[config.mk]
export PLATFORM = asap7
export DESIGN_NAME = mem_arbiter
export DESIGN_NICKNAME = d
export VERILOG_FILES = /design/src/rtl/mem_arbiter.sv
export SDC_FILE = /design/constraint.sdc
export NUM_CORES = 1
export LEC_CHECK = 0
export ABC_AREA = 1
export BUFFER_PORTS_ARGS = -buffer_cell BUFx2_ASAP7_75t_R
export CAP_MARGIN = 40
export CORE_UTILIZATION = 48
export CORNER = BC
export DETAILED_ROUTE_END_ITERATION = 12
export GPL_ROUTABILITY_DRIVEN = 1
export HOLD_SLACK_MARGIN = 5.0
export PLACE_DENSITY = 0.89
export SLEW_MARGIN = 15
export SYNTH_ARGS = -nofsm -noshare
export SYNTH_HDL_FRONTEND = slang
export SYNTH_SLANG_ARGS = --single-unit
[constraint.sdc]
# times in ps, capacitances in fF
create_clock -name clk -period 200 [get_ports clk]
set_input_delay 10 -clock clk [delete_from_list [all_inputs] [get_ports clk]]
set_output_delay 10 -clock clk [all_outputs]
set_load 1 [all_outputs]
[src/rtl/mem_arbiter.sv]
// mem_arbiter: shares one single-ported, variable-latency memory between the
// instruction-fetch port and the data (load/store) port. One access is in flight
// at a time; per-port stall outputs let the core freeze while it is outstanding.
// A response timeout force-completes a hung access and sets a sticky err flag.
//
// Build option: define MEM_ARB_RR_EN to break D/I ties round-robin instead of
// using fixed data-over-instruction priority.
module mem_arbiter #(
    parameter int unsigned AW      = 16,
    parameter int unsigned DW      = 16,
    parameter int unsigned TIMEOUT = 255
) (
    input  logic          clk,
    input  logic          rst_n,
    input  logic          hlt,
    input  logic          i_req,
    input  logic [AW-1:0] i_addr,
    output logic [DW-1:0] i_rdata,
    output logic          i_done,
    output logic          i_stall,
    input  logic          d_req,
    input  logic          d_we,
    input  logic [AW-1:0] d_addr,
    input  logic [DW-1:0] d_wdata,
    output logic [DW-1:0] d_rdata,
    output logic          d_done,
    output logic          d_stall,
    output logic          mem_en,
    output logic          mem_we,
    output logic [AW-1:0] mem_addr,
    output logic [DW-1:0] mem_wdata,
    input  logic [DW-1:0] mem_rdata,
    input  logic          mem_valid,
    output logic          err
);

    typedef enum logic [1:0] {
        StIdle  = 2'd0,
        StIWait = 2'd1,
        StDWait = 2'd2
    } state_e;

    // Counter value at the edge where the wait has lasted TIMEOUT cycles.
    localparam logic [7:0] TimeoutLast = 8'(TIMEOUT - 1);

    state_e        state_q, state_d;
    logic [7:0]    cnt_q, cnt_d;
    logic          mem_en_q, mem_en_d;
    logic          mem_we_q, mem_we_d;
    logic [AW-1:0] mem_addr_q, mem_addr_d;
    logic [DW-1:0] mem_wdata_q, mem_wdata_d;
    logic [DW-1:0] i_rdata_q, i_rdata_d;
    logic [DW-1:0] d_rdata_q, d_rdata_d;
    logic          i_done_q, i_done_d;
    logic          d_done_q, d_done_d;
    logic          err_q, err_d;

    logic          i_req_new;
    logic          d_req_new;
    logic          grant_i;
    logic          grant_d;

    // A request still high during its own done pulse is the one just served,
    // not a new one; it only counts again from the following cycle.
    assign i_req_new = i_req & ~i_done_q;
    assign d_req_new = d_req & ~d_done_q;

`ifdef MEM_ARB_RR_EN
    // 1 = last grant went to D. Reset value 0 lets D win the first tie.
    logic last_d_q, last_d_d;

    // Arbitrate: on a tie, grant the port not granted last.
    always_comb begin
        grant_d = d_req_new & (~i_req_new | ~last_d_q);
        grant_i = i_req_new & ~grant_d;
    end

    // Last-grant register, updated at every grant.
    always_ff @(posedge clk or negedge rst_n) begin
        if (!rst_n) begin
            last_d_q <= 1'b0;
        end else begin
            last_d_q <= last_d_d;
        end
    end
`else
    // Arbitrate: fixed priority, the older (data) access in the pipeline first.
    always_comb begin
        grant_d = d_req_new;
        grant_i = i_req_new & ~d_req_new;
    end
`endif

    // Next-state logic: grant in idle, wait for completion or timeout.
    always_comb begin
        state_d     = state_q;
        cnt_d       = cnt_q;
        mem_en_d    = 1'b0;
        mem_we_d    = mem_we_q;
        mem_addr_d  = mem_addr_q;
        mem_wdata_d = mem_wdata_q;
        i_rdata_d   = i_rdata_q;
        d_rdata_d   = d_rdata_q;
        i_done_d    = 1'b0;
        d_done_d    = 1'b0;
        err_d       = err_q;
`ifdef MEM_ARB_RR_EN
        last_d_d    = last_d_q;
`endif

        unique case (state_q)
            StIdle: begin
                cnt_d = 8'd0;
                if (!hlt) begin
                    if (grant_d) begin
                        mem_en_d    = 1'b1;
                        mem_we_d    = d_we;
                        mem_addr_d  = d_addr;
                        mem_wdata_d = d_wdata;
                        state_d     = StDWait;
`ifdef MEM_ARB_RR_EN
                        last_d_d    = 1'b1;
`endif
                    end else if (grant_i) begin
                        mem_en_d   = 1'b1;
                        mem_we_d   = 1'b0;
                        mem_addr_d = i_addr;
                        state_d    = StIWait;
`ifdef MEM_ARB_RR_EN
                        last_d_d   = 1'b0;
`endif
                    end
                end
            end

            StIWait: begin
                cnt_d = 8'(cnt_q + 8'd1);
                // A response on the timeout edge still counts as a normal completion.
                if (mem_valid) begin
                    i_rdata_d = mem_rdata;
                    i_done_d  = 1'b1;
                    cnt_d     = 8'd0;
                    state_d   = StIdle;
                end else if (cnt_q == TimeoutLast) begin
                    i_rdata_d = '0;
                    i_done_d  = 1'b1;
                    err_d     = 1'b1;
                    cnt_d     = 8'd0;
                    state_d   = StIdle;
                end
            end

            StDWait: begin
                cnt_d = 8'(cnt_q + 8'd1);
                if (mem_valid) begin
                    if (!mem_we_q) begin
                        d_rdata_d = mem_rdata;
                    end
                    d_done_d = 1'b1;
                    cnt_d    = 8'd0;
                    state_d  = StIdle;
                end else if (cnt_q == TimeoutLast) begin
                    if (!mem_we_q) begin
                        d_rdata_d = '0;
                    end
                    d_done_d = 1'b1;
                    err_d    = 1'b1;
                    cnt_d    = 8'd0;
                    state_d  = StIdle;
                end
            end

            default: begin
                cnt_d   = 8'd0;
                state_d = StIdle;
            end
        endcase
    end

    // State and output registers; reset abandons any outstanding access.
    always_ff @(posedge clk or negedge rst_n) begin
        if (!rst_n) begin
            state_q     <= StIdle;
            cnt_q       <= 8'd0;
            mem_en_q    <= 1'b0;
            mem_we_q    <= 1'b0;
            mem_addr_q  <= '0;
            mem_wdata_q <= '0;
            i_rdata_q   <= '0;
            d_rdata_q   <= '0;
            i_done_q    <= 1'b0;
            d_done_q    <= 1'b0;
            err_q       <= 1'b0;
        end else begin
            state_q     <= state_d;
            cnt_q       <= cnt_d;
            mem_en_q    <= mem_en_d;
            mem_we_q    <= mem_we_d;
            mem_addr_q  <= mem_addr_d;
            mem_wdata_q <= mem_wdata_d;
            i_rdata_q   <= i_rdata_d;
            d_rdata_q   <= d_rdata_d;
            i_done_q    <= i_done_d;
            d_done_q    <= d_done_d;
            err_q       <= err_d;
        end
    end

    // Stalls: only combinational paths, from requests and registered done pulses.
    always_comb begin
        i_stall = i_req & ~i_done_q;
        d_stall = d_req & ~d_done_q;
    end

    assign i_rdata   = i_rdata_q;
    assign d_rdata   = d_rdata_q;
    assign i_done    = i_done_q;
    assign d_done    = d_done_q;
    assign mem_en    = mem_en_q;
    assign mem_we    = mem_we_q;
    assign mem_addr  = mem_addr_q;
    assign mem_wdata = mem_wdata_q;
    assign err       = err_q;

endmodule

# --- After elaboration in Yosys (flattened, before gate mapping) ---
# Index checks and enable logic that the tools add are counted.
word_totals:
  in_bits: 71
  wordCells: 64
  register_bits: 79
op_classes:
  n_eq_ne: 6
  mux: 27
  reduce_logical: 10
  bitwise: 9
  addsub: 1
ops:
  columns: ["operator", "count"]
  rows:
  - ["16-bit 2-to-1 mux", 8]
  - ["8-bit 2-to-1 mux", 3]
  - ["3-bit AND reduction", 5]
  - ["1-bit 2-to-1 mux", 10]
  - ["2-bit 2-to-1 mux", 5]
  - ["8-bit by 1-bit adder with 8-bit output (second input constant)", 1]
  - ["8-bit equality test (second input constant)", 1]
  - ["1-bit NOT", 6]
  - ["2-bit case mux with 2 select lines", 1]
  - ["2-bit nonzero test", 2]
  - ["1-bit bitwise AND", 3]
  - ["3-bit by 1-bit != test with 1-bit output (second input constant)", 1]
  - ["3-bit != test (second input constant)", 1]
  - ["2-bit by 1-bit equality test with 1-bit output (second input constant)", 1]
  - ["2-bit equality test (second input constant)", 1]
  - ["2-bit zero test", 1]
  - ["2-bit != test (second input constant)", 1]
  - ["2-bit AND reduction", 1]
  - ["2-bit OR reduction", 1]

# --- Depth between registers and ports, before layout ---
# Gate-level depths: netlist of run 1.
depth:
  ltp_word: 8
  mapped_depth: 9
  depth_no_buf: 7

# --- Worst setup path after synthesis of run 1 ---
# OpenSTA, ideal clock, no wires.
synth_timing:
  kind: "register to register"
  start: "register cnt_q[0]"
  end: "register d_rdata_q[11], in the netlist d_rdata[11]"
  slack_ps: 2.4
  t_arrival_ps: 182.6
  stages_incl_launch_ff: 9
  n_path_buf: 1
  period_less_slack_ps: 197.6
  path_cell_list: "DFFASRHQNx1 -> INVx1 -> NOR2x1 -> NAND2x1 -> OAI21x1 -> NAND2x1 -> BUFx3 -> OAI21x1 -> NAND2x1"
synth_between:
  elab_chain_len: 3
synth_lines:
  columns: ["item", "line_no", "text"]
  rows:
  - ["start, declared", "47", "logic [7:0] cnt_q, cnt_d;"]
  - ["start signal, assigned", "196", "cnt_q <= cnt_d;"]
  - ["8-bit equality test", "162", "end else if (cnt_q == TimeoutLast) begin"]
  - ["2-bit nonzero test (no source line)", null, null]
  - ["3-bit AND reduction (no source line)", null, null]
  - ["end signal, assigned", "202", "d_rdata_q <= d_rdata_d;"]
  - ["end, declared", "53", "logic [DW-1:0] d_rdata_q, d_rdata_d;"]
# Every way passes these cells.
# A chain may end at the register's enable or synchronous reset.

# --- Final worst setup path of run 1 ---
layout_timing:
  start: "register d_done_q, in the netlist d_done"
  end: "register mem_wdata_q[6], in the netlist mem_wdata[6]"
layout_between:
  elab_chain_len: 3
layout_lines:
  columns: ["item", "line_no", "text"]
  rows:
  - ["start, declared", "55", "logic d_done_q, d_done_d;"]
  - ["start signal, assigned", "204", "d_done_q <= d_done_d;"]
  - ["1-bit NOT", "66", "assign d_req_new = d_req & ~d_done_q;"]
  - ["1-bit bitwise AND", "66", null]
  - ["3-bit AND reduction (no source line)", null, null]
  - ["end signal, assigned", "200", "mem_wdata_q <= mem_wdata_d;"]
  - ["end, declared", "51", "logic [DW-1:0] mem_wdata_q, mem_wdata_d;"]
# Every way passes these cells.

==> results.yml, run 1 <==
detailed_routing:
  drc: 0
  wl_um: 1490
  drt-wirelength-per-cell_um: 1.68
  vias: 5320
  ant_nets: 0
  first_pass_iters: 4
  vias_per_cell: 5.99
  drtIter0Drc: 94
final_layout:
  final_common_cell: "BUFx2"
  drive_gt1_share_pct: 40.7
  finish.instance_area_um2: 86.8
  n_antenna_cell: 0
  regArea_um2: 29.9
  n_fill_cell: 509
  syn_to_final_growth_pct: 46.6
  final_nets: 874
  multiInputGateArea_um2: 22.1
  layout_common_cells: "BUFx2 (284), INVx1 (112), DFFASRHQNx1 (79), TIEHIx1 (79), OAI21x1 (51)"
  final_cells: 888
grt:
  grt_pass1_vias: 5123
  grt_max_degree: 38
  grtUsageTotal_pct: 10.8
  grt_pass1_wl_um: 2390
  overflow: 0
clock_tree:
  htreeDepth: 3
  clk_latency_ps: 47
  clk_pin_slew_ps: 19
  cts_tree: "built"
  clockRootBuffer: "BUFx4"
  cts_buffers: 9
  clkSinkCount: 79
  post-cts-setup-buffer-count: 0
  cts_max_path_buffers: 2
power_and_ir_drop:
  ir_worst_vdd_v: 0.0158
  powerDensity_mw_per_mm2: 28100
  p_leak_nw: 39.5
placement:
  place_area_um2: 74.7
  dp_hpwl_um: 1000
  place_inst: 730
  gp_congestion: 0.577
  port_buffers: 141
critical_path:
  path_cells: "NAND2x2 > INVx3 > NOR2x2 > NOR2x2 > NAND2x2 > BUFx6f > NAND2x1 > OAI21x1 > BUFx2"
  cp-end-kind: "flop"
  startpoint_type: "flop"
  crit_fanout: 17
  worstSetupPathType: "flop to flop"
  r2r-start: "d_done"
  path_depth: 9
  worst-r2r-setup-slack_ps: 7
  crit_start: "d_done"
  r2r_end: "mem_wdata[6]"
  cpMaxStageDelayCell: "DFFASRHQNx1"
  critPathArrivalTime_ps: 228
  ff2ff_path_depth: 9
  max_stage_delay_ps: 51
  cp_num_buf_inv: 3
  cp-endpoint: "mem_wdata[6]"
  path_delay_family: "simple AND/OR/NAND/NOR gates"
  cp.required_ps: 235
hold_path:
  hp-start: "d_addr[5]"
  hold_path_depth: 5
  hp-class: "primary input to flop"
sta:
  hold_viol_final: 0
  clock.fmax_ghz: 5.18
  maxSlewHeadroom_pct: 74.9
  min_period_ps: 193
  rsz0062_at_grt: "false"
  fin_setup_tns_ps: 0
  setup-violations-final: 0
  worst_pin_slew_ps: 80.5
  fin_crit_sh_pct: 96.5
  finClkSkew_ps: 3.09
  slew_violations: 0
synth:
  ys_warn_count: 1
  ys_seq_elements: 79
  syn-instance-count: 440
  ys_seq_area_share_pct: 50.6
  syn_avg_cell_area_um2: 0.135
  yosys.cell_types.count: 27
  syn-cell-area_um2: 59.2
run_status:
  status: "complete, no violations"
die:
  start_util_pct: 49.5
  core_area_um2: 120
  rows: 40
  die_x_um: 13.1
  top_level_ports: 142
  die_area_um2: 172
  die_h_um: 13.1
flow_run:
  cap_violations: 0
## how the worst min path moves through the flow
stage	endpoint	slack, ps
finish	mem_addr[5]	7
global route	mem_addr[3]	5
CTS	mem_addr[1]	5
detailed placement	mem_addr[4]	19
global placement	mem_addr[4]	19
floorplan	cnt_q[0]	-7
## report_power, final
| group | leakage [nW] | switching, W | internal (W) |
|---|---|---|---|
| clock network | 1.35 | 0.000213 | 0.000182 |
| registers | 8.81 | 0.000129 | 0.000849 |
| logic | 29.4 | 0.000562 | 0.000509 |
## sequential cells by signal, indices dropped and copies added, names as in the netlist
| signal | flops |
|---|---|
| cnt_q | 8 |
| d_done | 1 |
| d_rdata | 16 |
| err | 1 |
| i_done | 1 |
| i_rdata | 16 |
| mem_addr | 16 |
| mem_en | 1 |
| mem_wdata | 16 |
| mem_we | 1 |
| state_q | 2 |
## cells by family after synthesis
logic type,after synthesis,synth area share (%)
AO/OA/AOI/OAI,89,15.8
XOR/XNOR,4,1.08
buffers and inverters,138,12.1
flip-flops,79,50.6
other,1,0.0739
AND/OR/NAND/NOR,129,20.4
## per-stage QoR
stage | power, W | hold slack [ps] | util, % | worst slack, ps
2_1_floorplan | 0.00161 | -6.90 | - | 2.44
3_3_place_gp | 0.00196 | 18.7 | 62.5 | 23.7
3_5_place_dp | 0.00198 | 19.4 | 62.5 | 22.4
4_1_cts | 0.00244 | 5.01 | 72.5 | 9.65
5_1_grt | 0.00253 | 5.19 | 72.6 | 0.570
6_report | 0.00244 | 7.42 | 72.6 | 6.98
## per-layer routing
metal  wire length (um)  up-vias  GRT usage, %
M6                    0        0             0
M7                    0        -             0
M5                   69        0          3.60
M2                  485     2798          23.2
M4                  177       85          3.32
M3                  759      431          23.0
M1                    -     2006             -
## synthesized netlist by cell type, drive strengths merged
| cell type | count | share of area (%) |
|---|---|---|
| INV | 114 | 8.5 |
| DFFASRHQN | 79 | 51 |
| OAI21 | 51 | 10 |
| NAND2 | 43 | 6.5 |
| AO21 | 35 | 5.2 |
| OR4 | 32 | 5.5 |
| NOR2 | 30 | 4.6 |
| BUF | 24 | 3.6 |
| AND3 | 17 | 2.5 |
| AND2 | 3 | 0.44 |
| XNOR2 | 2 | 0.54 |
| XOR2 | 2 | 0.54 |
| AND4 | 1 | 0.17 |
| AOI21 | 1 | 0.20 |
| NOR3 | 1 | 0.27 |
| OA21 | 1 | 0.17 |
| OAI22 | 1 | 0.25 |
| OR2 | 1 | 0.15 |
| OR3 | 1 | 0.15 |
| TIEHI | 1 | 0.074 |
## final cells by class
| class | instances | share of cell area, % |
|---|---|---|
| Sequential cell | 79 | 34.5 |
| Timing Repair Buffer | 298 | 25.6 |
| Multi-Input combinational cell | 222 | 25.4 |
| Inverter | 114 | 5.79 |
| Tie cell | 79 | 3.98 |
| Tap cell | 80 | 2.69 |
| Clock buffer | 12 | 1.61 |
| Clock inverter | 4 | 0.386 |
## repair_timing
item | CTS | global route
hold buffers | 140 | 2
gates resized for setup | 0 | 0
hold endpoints to repair | 86 | 2
## worst register-to-register path, stage by stage, from the launching register on
cell and delay (ps):
DFFASRHQNx1 51, NAND2x2 15, INVx3 10, NOR2x2 9
NOR2x2 11, NAND2x2 22, BUFx6f 27, NAND2x1 15
OAI21x1 7, BUFx2 14
(Power assumes the default switching activity.)
==> inputs of run 2 (changes only) <==
--- a/config.mk
+++ b/config.mk
@@ -13,6 +13,7 @@
 export DETAILED_ROUTE_END_ITERATION = 12
 export GPL_ROUTABILITY_DRIVEN = 1
 export HOLD_SLACK_MARGIN = 5.0
+export MAX_ROUTING_LAYER = M5
 export PLACE_DENSITY = 0.89
 export SLEW_MARGIN = 15
 export SYNTH_ARGS = -nofsm -noshare
==> run 2 against run 1 <==
Sequential share of layout area hardly changed; worst hold slack got worse by 0.69 ps; routed wire length grew 1.8%; largest power group unchanged.
==> results.yml, run 2 (synthesized netlist as in run 1, its figures left out) <==
run_status:
  status: "complete, no violations"
placement:
  place_inst: 730
  dp_hpwl_um: 1000
  gp_congestion: 0.625
  port_buffers: 141
clock_tree:
  clk_latency_ps: 48
  htreeDepth: 3
  ctsResizeCount: 0
  cts_tree: "built"
  clockRootBuffer: "BUFx4"
  cts_max_path_buffers: 2
  clk_pin_slew_ps: 19
  post-cts-setup-buffer-count: 0
  cts_buffers: 9
  clkSinkCount: 79
die:
  die_x_um: 13.1
  rows: 40
  die_area_um2: 172
  core_area_um2: 120
  start_util_pct: 49.5
  top_level_ports: 142
  die_h_um: 13.1
detailed_routing:
  first_pass_iters: 4
  vias: 5305
  drtIter0Drc: 112
  drt-wirelength-per-cell_um: 1.71
  drc: 0
  wl_um: 1520
  ant_nets: 0
  vias_per_cell: 5.99
grt:
  gr-usage-m4_pct: 4.10
  m3_usage_pct: 23.5
  grtUsageTotal_pct: 14.4
  busiest_layer: "M3"
  grt_max_degree: 38
  overflow: 0
  grt_pass1_vias: 5132
  grtUsagem2_pct: 22.9
  grt_pass1_wl_um: 2440
power_and_ir_drop:
  p_leak_nw: 39.5
  ir_worst_vdd_v: 0.0159
  powerDensity_mw_per_mm2: 28200
  seqPwrFrac_pct: 40.1
  share_comb_of_total_power_pct: 43.6
  clkPwrFrac_pct: 16.4
  internal_power_w: 0.00154
  switching_share_pct: 37.1
  power_switching_w: 0.000906
final_layout:
  final_common_cell: "BUFx2"
  drive_gt1_share_pct: 40.6
  n_fill_cell: 519
  final_nets: 872
  n_antenna_cell: 0
  layout_common_cells: "BUFx2 (281), INVx1 (112), DFFASRHQNx1 (79), TIEHIx1 (79), OAI21x1 (51)"
  final_cells: 886
  syn_to_final_growth_pct: 46.4
sta:
  finClkSkew_ps: 3.02
  min_period_ps: 192
  fin_crit_sh_pct: 95.8
  maxSlewHeadroom_pct: 72.6
  rsz0062_at_grt: "false"
  timing.hold.ws_ps: 6.73
  hold_viol_final: 0
  worst_pin_slew_ps: 87.8
  fin_setup_tns_ps: 0
  slew_violations: 0
  setup-violations-final: 0
  clock.fmax_ghz: 5.22
critical_path:
  critPathArrivalTime_ps: 235
  crit_fanout: 35
  cp.required_ps: 244
  worstSetupPathType: "flop to flop"
  cp-end-kind: "flop"
  startpoint_type: "flop"
hold_path:
  hp-class: "primary input to flop"
flow_run:
  cap_violations: 0
## run 2: cell count changes in the layout (fill, tap and decap cells not counted), sizes merged
cell / change
BUF: -2
## run 2: power by group through the flow
stage	combinational, W	sequential [W]	clock, W
final	0.00106	0.000979	0.000400
after global routing	0.00112	0.000990	0.000419
after CTS	0.00106	0.000977	0.000400
after detailed placement	0.000988	0.000991	0
after global placement	0.000973	0.000988	0
after floorplan	0.000635	0.000976	0
## run 2: path summary, 6_finish.rpt
path,from,end,slack (ps),cells past startpoint
worst min register to register,i_rdata[4],i_rdata[4],38,1
max in group asynchronous,rst_n,i_rdata[10],163,5
worst min-delay path,d_addr[15],mem_addr[15],7,5
min in group asynchronous,rst_n,i_rdata[6],13,5
worst max-delay path,state_q[0],mem_addr[1],8,6
worst max register to register,state_q[0],mem_addr[1],8,6
## run 2: final cells by class
cell class	instances	area, um2	share of cell area, %
Sequential cell	79	29.9	34.5
Multi-Input combinational cell	222	22.1	25.5
Timing Repair Buffer	296	22.1	25.5
Inverter	114	5.03	5.80
Tie cell	79	3.46	3.98
Tap cell	80	2.33	2.69
Clock buffer	12	1.44	1.66
Clock inverter	4	0.335	0.387
## run 2: repair_timing
| action | in CTS | in global routing |
|---|---|---|
| endpoints found under the hold margin | 86 | 3 |
| endpoints found under the setup margin | 0 | 0 |
| hold buffers | 137 | 3 |
## run 2: metal layers
metal	part of all wire [%]	routed length, um	vias up
M7	0	0	-
M6	0	0	0
M5	5.3	80	0
M4	12	182	88
M3	51	767	418
M2	32	486	2797
M1	-	-	2002
## run 2: worst max-delay path, stage by stage (launching register included)
cell	delay, ps
DFFASRHQNx1	48
INVx1	12
OR3x1	27
NOR2x2	12
BUFx3	40
NOR2x1	16
AO21x1	19
## run 2: stage by stage
stage | util (%) | setup WS (ps) | power, W | instance area, um2
detailed placement | 62.5 | 21.3 | 0.00198 | 74.7
global placement | 62.5 | 23.7 | 0.00196 | 74.7
floorplan | - | 2.44 | 0.00161 | 62.6
CTS | 72.4 | 17.3 | 0.00244 | 86.5
finish | 72.5 | 8.37 | 0.00244 | 86.7
global route | 72.5 | 7.82 | 0.00253 | 86.7
==> inputs of run 3 (changes only) <==
--- a/config.mk
+++ b/config.mk
@@ -5,16 +5,14 @@
 export SDC_FILE = /design/constraint.sdc
 export NUM_CORES = 1
 export LEC_CHECK = 0
-export ABC_AREA = 1
 export BUFFER_PORTS_ARGS = -buffer_cell BUFx2_ASAP7_75t_R
-export CAP_MARGIN = 40
-export CORE_UTILIZATION = 48
+export CORE_UTILIZATION = 46
 export CORNER = BC
 export DETAILED_ROUTE_END_ITERATION = 12
 export GPL_ROUTABILITY_DRIVEN = 1
 export HOLD_SLACK_MARGIN = 5.0
 export MAX_ROUTING_LAYER = M5
-export PLACE_DENSITY = 0.89
+export PLACE_DENSITY = 0.87
 export SLEW_MARGIN = 15
 export SYNTH_ARGS = -nofsm -noshare
 export SYNTH_HDL_FRONTEND = slang
==> run 3 against run 2 <==
Worst hold slack gained 1.6 ps; first-iteration DRC count shrank 16%; synthesized cell count shrank 21%; flip-flop and latch count is the same; setup slack lost 0.75 ps; sequential power shrank 2%; combinational power is essentially flat; highest routed layer unchanged.
==> results.yml, run 3 <==
synth:
  ys_seq_elements: 79
  syn_avg_cell_area_um2: 0.149
  synthFlopType: "DFFASRHQNx1"
  yosys.cell_types.count: 29
  syn-instance-count: 348
  synth_area_leaders: "DFFASRHQNx1 (58%), AO32x1 (7.4%), INVx1 (6.4%), AO21x1 (5.4%), AND3x1 (3.7%)"
  yosysMostFrequentCell: "DFFASRHQNx1"
  async_reset_ff_share_pct: 100
  ys_warn_count: 1
  yosysTopAreaCell: "DFFASRHQNx1"
  ys_seq_area_share_pct: 57.6
  synthDominantCellAreaShare_pct: 57.6
  syn-cell-area_um2: 52.0
  synth_commonest_cells: "DFFASRHQNx1 (79), INVx1 (76), AO32x1 (33), AO21x1 (32), AND3x1 (22)"
placement:
  place_area_um2: 67.6
  gp_congestion: 0.584
  place_inst: 640
  dp_hpwl_um: 893
  port_buffers: 141
critical_path:
  cp.required_ps: 247
  startpoint_type: "flop"
  cp-end-kind: "flop"
  critPathArrivalTime_ps: 239
  cpMaxStageDelayCell: "DFFASRHQNx1"
  path_cells: "OR4x1 > OR4x2 > AO21x2 > AO32x1"
  crit_fanout: 16
  max_stage_delay_ps: 53
  worstSetupPathType: "flop to flop"
  ff2ff_path_depth: 4
die:
  die_area_um2: 160
  start_util_pct: 46.7
  top_level_ports: 142
  core_area_um2: 111
  die_x_um: 12.6
  die_h_um: 12.6
  rows: 39
power_and_ir_drop:
  ir_worst_vdd_v: 0.0148
  powerDensity_mw_per_mm2: 29000
  p_leak_nw: 37.5
detailed_routing:
  vias: 5043
  drc: 0
  drtIter0Drc: 94
  vias_per_cell: 6.17
  dr_wl_m4_um: 177
  drt-wirelength-per-cell_um: 1.77
  wl_um: 1450
  ant_nets: 0
  first_pass_iters: 4
  m2_length_um: 454
  wl_m3_um: 745
sta:
  fin_setup_tns_ps: 0
  finClkSkew_ps: 4.96
  worst_pin_slew_ps: 80.5
  setup-violations-final: 0
  maxSlewHeadroom_pct: 74.9
  min_period_ps: 192
  fin_crit_sh_pct: 96.2
  rsz0062_at_grt: "false"
  hold_viol_final: 0
  slew_violations: 0
  clock.fmax_ghz: 5.20
clock_tree:
  clockRootBuffer: "BUFx2"
  cts_tree: "built"
  htreeDepth: 3
  ctsResizeCount: 0
  cts_max_path_buffers: 2
  clkSinkCount: 79
  clk_pin_slew_ps: 33
  clk_latency_ps: 50
  cts_buffers: 9
final_layout:
  final_common_cell: "BUFx2"
  syn_to_final_growth_pct: 56.2
  finish.instance_area_um2: 81.2
  final_cells: 817
  final_nets: 805
  n_antenna_cell: 0
  layout_common_cells: "BUFx2 (310), DFFASRHQNx1 (79), TIEHIx1 (79), INVx1 (76), AO32x1 (33)"
  drive_gt1_share_pct: 52.0
flow_run:
  cap_violations: 0
grt:
  grt_pass1_wl_um: 2230
  grt_pass1_vias: 4624
  grt_max_degree: 44
  grtUsageTotal_pct: 14.0
  overflow: 0
hold_path:
  hold_path_depth: 5
  hp-class: "primary input to flop"
run_status:
  status: "complete, no violations"
-- run 3: final timing paths --
kind,start,to,slack (ps)
max,cnt_q[6],d_rdata[1],8
min,mem_rdata[8],d_rdata[8],8
max reg2reg,cnt_q[6],d_rdata[1],8
min reg2reg,err,err,39
max in group asynchronous,rst_n,cnt_q[2],151
min in group asynchronous,rst_n,cnt_q[1],17
-- run 3: area by class of cell --
type | instances | area (um2)
sequential | 79 | 29.9
multi-input combinational | 172 | 16.9
clock buffer | 10 | 0.831
timing repair buffer | 316 | 23.4
fill | 494 | 30.2
tap | 78 | 2.27
clock inverter | 6 | 1.05
inverter | 77 | 3.40
tie | 79 | 3.46
-- run 3: worst max-delay path, delay by kind of cell (launching register included) --
family | cells | cell delay, ps
and+or+nand+nor | 2 | 67
AOI/OAI and AO/OA | 2 | 64
DFF | 1 | 53
-- run 3: cell families (layout without fill, tap and decap cells) --
logic type             count (synthesis)  after routing  share of synthesized area (%)
AO/OA/AOI/OAI                         90             90                           17.9
XOR/XNOR                               2              2                          0.617
buffers and inverters                 96            409                           9.84
flip-flops                            79             79                           57.6
other                                  1             79                         0.0841
AND/OR/NAND/NOR                       80             80                           13.9
-- run 3: power by group --
part / internal (W) / switching [W] / total [W]
logic: 0.000574 / 0.000467 / 0.00104
registers: 0.000864 / 0.0000978 / 0.000962
clock network: 0.000111 / 0.000240 / 0.000351
total: 0.00155 / 0.000805 / 0.00235
-- run 3: stage by stage --
step	hold WS (ps)	util, %	power (W)	setup WS, ps
2_1_floorplan	-6.90	-	0.00152	15.1
3_3_place_gp	15.1	60.6	0.00186	18.6
3_5_place_dp	15.1	60.6	0.00188	15.9
4_1_cts	-4.33	71.0	0.00232	9.33
5_1_grt	4.40	72.9	0.00244	1.37
6_report	8.37	72.9	0.00235	7.62
-- run 3: metal layers --
layer	up-vias	track usage, %	part of all wire (%)
M2	2590	22.3	31
M3	520	22.6	51
M6	0	-	0
M4	91	3.65	12
M7	-	-	0
M5	0	3.90	4.9
M1	1842	-	-
-- run 3: repair_timing --
action                                  in CTS  in global routing
endpoints found under the hold margin      149                 33
hold buffers                               133                 27
setup buffers                                0                  1
endpoints found under the setup margin       0                  1
